## src/rtl/chord_pkg.sv

```systemverilog
// ============================================================================
// Module      : chord_pkg
// Description : Shared types, default timing constants and a seconds-to-cycles
//               helper for the chord press detector.
// Revision    : 1.0 - initial release
// ============================================================================
`default_nettype none

package chord_pkg;

    // Chord tracking states
    typedef enum logic [1:0] {
        ST_IDLE = 2'd0,
        ST_HOLD = 2'd1,
        ST_LONG = 2'd2
    } chord_state_e;

    localparam int DEF_N_CH          = 2;
    localparam int DEF_CLK_HZ        = 50_000_000;
    localparam int DEF_LONG_SEC      = 3;
    localparam int DEF_SHORT_MIN_CYC = 2_500_000;
    localparam int DEF_DEBOUNCE_CYC  = 500_000;
    localparam int DEF_REPEAT_CYC    = 12_500_000;

    // Convert a hold time in seconds into clock cycles
    function automatic int sec_to_cyc(input int sec, input int clk_hz);
        return sec * clk_hz;
    endfunction

endpackage

`default_nettype wire

```

## src/rtl/btn_debounce.sv

```systemverilog
// ============================================================================
// Module      : btn_debounce
// Description : One button channel: 2-FF synchroniser followed by a stability
//               counter. The debounced level follows the synchronised level
//               once it has differed for DEBOUNCE_CYC consecutive cycles.
//               DEBOUNCE_CYC = 0 passes the synchroniser output straight out.
// Revision    : 1.0 - initial release
// ============================================================================
`default_nettype none

module btn_debounce
    import chord_pkg::*;
#(
    parameter int DEBOUNCE_CYC = DEF_DEBOUNCE_CYC
) (
    input  logic clk,
    input  logic rst,
    input  logic btn_raw,
    output logic db_out
);

    logic sync1_q, sync1_d;
    logic sync2_q, sync2_d;

    // Synchroniser stage inputs
    always_comb begin
        sync1_d = btn_raw;
        sync2_d = sync1_q;
    end

    // Two-flop synchroniser against metastability on the raw button level
    always_ff @(posedge clk or negedge rst) begin
        if (!rst) begin
            sync1_q <= 1'b0;
            sync2_q <= 1'b0;
        end else begin
            sync1_q <= sync1_d;
            sync2_q <= sync2_d;
        end
    end

    generate
        if (DEBOUNCE_CYC == 0) begin : g_bypass
            assign db_out = sync2_q;
        end else begin : g_filter
            localparam int CNT_W = (DEBOUNCE_CYC < 2) ? 1 : $clog2(DEBOUNCE_CYC + 1);
            localparam logic [CNT_W-1:0] CNT_LAST = CNT_W'(DEBOUNCE_CYC - 1);

            logic [CNT_W-1:0] cnt_q, cnt_d;
            logic             db_q, db_d;

            // Count while the synchronised level disagrees; commit on the last count
            always_comb begin
                cnt_d = '0;
                db_d  = db_q;
                if (sync2_q != db_q) begin
                    if (cnt_q == CNT_LAST) begin
                        db_d = sync2_q;
                    end else begin
                        cnt_d = cnt_q + CNT_W'(1);
                    end
                end
            end

            // Debounce counter and debounced level registers
            always_ff @(posedge clk or negedge rst) begin
                if (!rst) begin
                    cnt_q <= '0;
                    db_q  <= 1'b0;
                end else begin
                    cnt_q <= cnt_d;
                    db_q  <= db_d;
                end
            end

            assign db_out = db_q;
        end
    endgenerate

endmodule

`default_nettype wire

```

## src/rtl/chord_press_detector.sv

```systemverilog
// ============================================================================
// Module      : chord_press_detector
// Description : Debounces N_CH buttons and classifies releases of a selectable
//               chord as short or long presses with single-cycle pulses.
//               Optional auto-repeat while held long: define CHORD_REPEAT_EN.
// Revision    : 1.0 - initial release
// ============================================================================
`default_nettype none

module chord_press_detector
    import chord_pkg::*;
#(
    parameter int N_CH          = DEF_N_CH,
    parameter int CLK_HZ        = DEF_CLK_HZ,
    parameter int LONG_SEC      = DEF_LONG_SEC,
    parameter int SHORT_MIN_CYC = DEF_SHORT_MIN_CYC,
    parameter int DEBOUNCE_CYC  = DEF_DEBOUNCE_CYC,
    parameter int REPEAT_CYC    = DEF_REPEAT_CYC
) (
    input  logic            clk,
    input  logic            rst,
    input  logic [N_CH-1:0] btn,
    input  logic [N_CH-1:0] chord_mask,
    input  logic            cancel,
    output logic            short_pulse,
    output logic            long_pulse,
    output logic            repeat_pulse,
    output logic            hold_active,
    output logic [N_CH-1:0] db_state
);

    localparam int LONG_CYC = sec_to_cyc(LONG_SEC, CLK_HZ);
    localparam int TIMER_W  = $clog2(LONG_CYC + 1);
    localparam logic [TIMER_W-1:0] LONG_LAST = TIMER_W'(LONG_CYC - 1);
    localparam logic [TIMER_W-1:0] LONG_MAX  = TIMER_W'(LONG_CYC);
    localparam logic [TIMER_W-1:0] SHORT_MIN = TIMER_W'(SHORT_MIN_CYC);

    logic [N_CH-1:0] db_w;

    generate
        for (genvar i = 0; i < N_CH; i++) begin : g_ch
            btn_debounce #(
                .DEBOUNCE_CYC (DEBOUNCE_CYC)
            ) u_debounce (
                .clk     (clk),
                .rst     (rst),
                .btn_raw (btn[i]),
                .db_out  (db_w[i])
            );
        end
    endgenerate

    assign db_state = db_w;

    chord_state_e     state_q, state_d;
    logic [N_CH-1:0]  mask_q, mask_d;
    logic [TIMER_W-1:0] timer_q, timer_d;
    logic             armed_q, armed_d;
    logic             hold_q, hold_d;
    logic             short_q, short_d;
    logic             long_q, long_d;
    logic             ok_held;
    logic             ok_new;

    // Chord satisfied against the latched mask (tracking) or the live mask (idle)
    always_comb begin
        ok_held = (mask_q != '0) && ((db_w & mask_q) == mask_q);
        ok_new  = (chord_mask != '0) && ((db_w & chord_mask) == chord_mask);
    end

    // Next-state, timer and pulse decisions; cancel overrides everything
    always_comb begin
        state_d = state_q;
        mask_d  = mask_q;
        timer_d = timer_q;
        armed_d = armed_q;
        hold_d  = hold_q;
        short_d = 1'b0;
        long_d  = 1'b0;

        case (state_q)
            ST_IDLE: begin
                mask_d  = chord_mask;
                timer_d = '0;
                // Re-arm only once the chord has been seen released
                armed_d = armed_q | ~ok_new;
                if (armed_q && ok_new) begin
                    state_d = ST_HOLD;
                    timer_d = TIMER_W'(1);
                end
            end
            ST_HOLD: begin
                if (!ok_held) begin
                    short_d = (timer_q >= SHORT_MIN);
                    state_d = ST_IDLE;
                    timer_d = '0;
                end else begin
                    timer_d = timer_q + TIMER_W'(1);
                    if (timer_q == LONG_LAST) begin
                        state_d = ST_LONG;
                        hold_d  = 1'b1;
                    end
                end
            end
            ST_LONG: begin
                if (!ok_held) begin
                    long_d  = 1'b1;
                    hold_d  = 1'b0;
                    state_d = ST_IDLE;
                    timer_d = '0;
                end else if (timer_q != LONG_MAX) begin
                    timer_d = timer_q + TIMER_W'(1);
                end
            end
            default: begin
                state_d = ST_IDLE;
                timer_d = '0;
                hold_d  = 1'b0;
            end
        endcase

        if (cancel) begin
            state_d = ST_IDLE;
            timer_d = '0;
            armed_d = 1'b0;
            hold_d  = 1'b0;
            short_d = 1'b0;
            long_d  = 1'b0;
        end
    end

    // FSM, mask latch, timer and registered pulse outputs
    always_ff @(posedge clk or negedge rst) begin
        if (!rst) begin
            state_q <= ST_IDLE;
            mask_q  <= '0;
            timer_q <= '0;
            armed_q <= 1'b0;
            hold_q  <= 1'b0;
            short_q <= 1'b0;
            long_q  <= 1'b0;
        end else begin
            state_q <= state_d;
            mask_q  <= mask_d;
            timer_q <= timer_d;
            armed_q <= armed_d;
            hold_q  <= hold_d;
            short_q <= short_d;
            long_q  <= long_d;
        end
    end

    assign short_pulse = short_q;
    assign long_pulse  = long_q;
    assign hold_active = hold_q;

`ifdef CHORD_REPEAT_EN
    localparam int REP_W = (REPEAT_CYC < 2) ? 1 : $clog2(REPEAT_CYC + 1);
    localparam logic [REP_W-1:0] REP_LAST = REP_W'(REPEAT_CYC - 1);

    logic [REP_W-1:0] rep_cnt_q, rep_cnt_d;
    logic             repeat_q, repeat_d;

    // Fire on entry to LONG, then once per REPEAT_CYC while staying in LONG
    always_comb begin
        rep_cnt_d = '0;
        repeat_d  = 1'b0;
        if ((state_q != ST_LONG) && (state_d == ST_LONG)) begin
            repeat_d = 1'b1;
        end else if ((state_q == ST_LONG) && (state_d == ST_LONG)) begin
            if (rep_cnt_q == REP_LAST) begin
                repeat_d = 1'b1;
            end else begin
                rep_cnt_d = rep_cnt_q + REP_W'(1);
            end
        end
    end

    // Repeat counter and pulse register
    always_ff @(posedge clk or negedge rst) begin
        if (!rst) begin
            rep_cnt_q <= '0;
            repeat_q  <= 1'b0;
        end else begin
            rep_cnt_q <= rep_cnt_d;
            repeat_q  <= repeat_d;
        end
    end

    assign repeat_pulse = repeat_q;
`else
    assign repeat_pulse = 1'b0;
`endif

endmodule

`default_nettype wire
```

## config.mk

```make
export PLATFORM = ihp-sg13g2
export DESIGN_NAME = chord_press_detector
export DESIGN_NICKNAME = d
export VERILOG_FILES = /design/src/rtl/chord_pkg.sv /design/src/rtl/btn_debounce.sv /design/src/rtl/chord_press_detector.sv
export SDC_FILE = /design/constraint.sdc
export NUM_CORES = 1
export LEC_CHECK = 0
export ABC_AREA = 1
export BUFFER_PORTS_ARGS = -buffer_cell sg13g2_buf_1
export CAP_MARGIN = 20
export CORE_UTILIZATION = 45
export CTS_BUF_LIST = sg13g2_buf_4 sg13g2_buf_8
export DETAILED_ROUTE_END_ITERATION = 8
export GPL_TIMING_DRIVEN = 0
export PLACE_DENSITY = 0.62
export SLEW_MARGIN = 20
export SYNTH_ARGS = -nofsm -noshare
export SYNTH_HDL_FRONTEND = slang
export SYNTH_SLANG_ARGS = --single-unit
```

## constraint.sdc

```tcl
create_clock -name clk -period 2.1 [get_ports clk]
set_clock_uncertainty 0.15 [all_clocks]
set_input_delay 0.42 -clock clk [delete_from_list [all_inputs] [get_ports clk]]
set_output_delay 0.42 -clock clk [all_outputs]
set_load 0.02 [all_outputs]
```

==> out/summary.txt <==
Critical Path Slowest Stage Cell -> dfrbpq_1
final layout net count -> 542
Final min period -> 1960 ps
largest cells by area after synthesis -> dfrbpq_1 (56%), nor2_1 (8.0%), nor3_1 (7.9%), inv_1 (6.5%), nand2_1 (4.5%)
number of synthesized register bits -> 80
drt pass-1 iters -> 4
mapped cell area -> 7050 µm²
Max Slew Vio Count -> 0
Pleak -> 483 nW
residual DRC count -> 0
DR WL/cell -> 19.8 µm
hold_ws -> 42.7 ps
vias in the first global route -> 3120
Sum Neg Setup Slack -> 0 ps
Syn Area/Cell -> 15.2 µm²
synthesized instance count -> 463
clock buffer count from CTS -> 17
Buf/Inv on CP -> 0
yosys warns -> 1
Top FF cell, synth -> dfrbpq_1
largest net degree at the start of global routing -> 17
clock-pin transition on the worst setup and hold timing paths -> 30 ps
number of cell rows -> 32
Critical Path Max Stage Delay -> 210 ps
pwr dens -> 392 nW/µm²
CP Class -> flip-flop to flip-flop
routed via count -> 3083
Metal2 wire length -> 5.81 mm
top-count cell post-synth -> inv_1
first-pass GRT wire length -> 17.7 mm
register area share after synthesis -> 55.6%
Relative slew margins -> 86.6%
worst path required time -> 2170 ps
Placed Area -> 7260 µm²
initial antenna violation count -> 0
sequence of cells on the critical path -> nand2_2 > nor3_2 > nand4_1 > nor3_2 > nand3_1 > nor3_2 > nand3_1 > nor3_2 > nand2_2 > nand2b_2 > nor2b_2
Routed Antenna Nets -> 0
Worst Tran Pin Value -> 336 ps
IO Port Bufs -> 11
CTS tree -> done
Routed Wire Length -> 10.6 mm
WL Metal3 -> 4.69 mm
max_cap viols -> 0
initial core utilization -> 46.7%
Distinct cells, synth -> 27
Die ar. -> 25600 µm²
FMAX -> 0.511 GHz
kind of end point of the critical path -> flip-flop
Metal4 routed WL -> 57 µm
vias per cell -> 5.78
GP Congestion -> 0.459
Worst path top cell family by delay -> simple AND/OR/NAND/NOR gates
Worst EP arrival -> 2020 ps
setup violators final -> 0
# clock sinks -> 80
Post-Syn Nets -> 470
ratio of cells with drive above 1 in the final layout -> 8.63%
initial DRC count -> 164
CTS H-Tree Depth -> 4
CTS max path bufs -> 2
area delta synth->final -> 11.5%
R2R Setup Slk -> 140 ps
Hold WC Path Type -> flip-flop to flip-flop
failing checks -> fanout limit
fin crit share -> 93.2%
Final Hold Viols -> 0
total grt overflow -> 0
Synth top cells by count -> inv_1 (84), dfrbpq_1 (80), nor2_1 (78)
Core Region -> 15100 µm²
Die Width -> 160 µm
maximum vdd drop -> 5.73 mV
IO Pins -> 13
CP most frequent cell -> nor3_2
cell taking the most area after synthesis -> dfrbpq_1
number of max-fanout violations in the final report -> 1
DP Worst Slack -> 144 ps
antenna fix cells -> 0
clock latency on the worst-skew pair -> 340 ps
CP Max Fanout -> 5
Startpoint Class -> flip-flop
post-synth top area share -> 55.6%
GRT Resource Usage Total -> 5.87%
hpwl dp -> 7.94 mm
status -> finished, violations left
design area -> 7860 µm²
tap cell count -> 0
final setup margin -> 143 ps
cell at the root of the clock tree -> buf_4
Die Ht -> 160 µm
==> power by group <==
part / switching (mW) / internal, mW
Combinational: 0.0416 / 0.0172
Sequential: 0.00591 / 2.07
Clock: 0.372 / 0.574
==> cells in the final DEF (no fill, tap or decap), drive strengths merged <==
cell type	netlist	layout
inv	84	84
nor2	83	83
dfrbpq	80	80
buf	7	75
nor3	67	67
nand2	52	52
nand3	19	19
a21oi	12	12
nor4	11	11
o21ai	11	11
nor2b	10	10
nand4	7	7
xor2	3	3
and2	3	3
mux2	3	3
nand2b	3	3
xnor2	2	2
a22oi	2	2
dlygate4sd3	0	2
and3	1	1
and4	1	1
or3	1	1
tielo	1	1
==> metrics by stage <==
step | power [mW] | utilization [%] | cells
finish | 3.08 | 52.0 | 533
global route | 3.18 | 52.0 | 533
CTS | 3.10 | 50.7 | 509
detailed placement | 2.16 | 48.1 | 492
global placement | 2.16 | 47.2 | 474
floorplan | 2.12 | - | 463
==> flip-flops by register name, summed over array words and instances, names as in the netlist <==
register,count
state_q,2
g_ch.u_debounce.sync2_q,2
long_pulse,1
armed_q,1
mask_q,2
short_pulse,1
timer_q,28
g_ch.u_debounce.db_out,2
g_ch.u_debounce.g_filter.cnt_q,38
g_ch.u_debounce.sync1_q,2
hold_active,1
==> per-layer routing <==
metal   part of all wire, %  global-route usage, %  vias to the layer above
Metal4                 0.54                      0                        0
Metal2                   55                   14.5                     1371
Metal5                    0                      0                        -
Metal1                    -                      -                     1688
Metal3                   44                   9.52                       24
==> area by class of cell <==
type | instances | area [µm²]
plain buffers | 7 | 50.8
multi-input cells | 291 | 2630
flip-flops and latches | 80 | 3920
repair buffers | 53 | 403
tie cells | 1 | 7.26
fillers | 857 | 7240
clock buffers | 17 | 392
inverters | 84 | 457
==> final timing paths <==
path,startpoint,cells past startpoint,to
hold / removal,g_ch[0].u_debounce.sync1_q,0,g_ch[0].u_debounce.sync2_q
setup / recovery,g_ch[1].u_debounce.g_filter.cnt_q[0],11,g_ch[1].u_debounce.g_filter.cnt_q[18]
min in group asynchronous,rst,3,mask_q[0]
hold reg to reg,g_ch[0].u_debounce.sync1_q,0,g_ch[0].u_debounce.sync2_q
max in group asynchronous,rst,4,g_ch[0].u_debounce.g_filter.cnt_q[1]
setup reg to reg,g_ch[1].u_debounce.g_filter.cnt_q[0],11,g_ch[1].u_debounce.g_filter.cnt_q[18]
==> what timing repair did <==
action	in CTS	in global routing
setup endpoints to repair	0	8
setup buffers	0	22
hold buffers	0	2
endpoints found under the hold margin	0	2
resized for setup	0	4
==> cell families after synthesis <==
| family | after synthesis | synth area share (%) |
|---|---|---|
| xor gates and xnor gates | 5 | 1.03 |
| other | 1 | 0.103 |
| muxes | 3 | 0.772 |
| DFF | 80 | 55.6 |
| AOI/OAI and AO/OA | 25 | 3.27 |
| and+or+nand+nor | 258 | 32.0 |
| buffers and inverters | 91 | 7.21 |
Note: power is estimated with default switching activity, not from simulation.
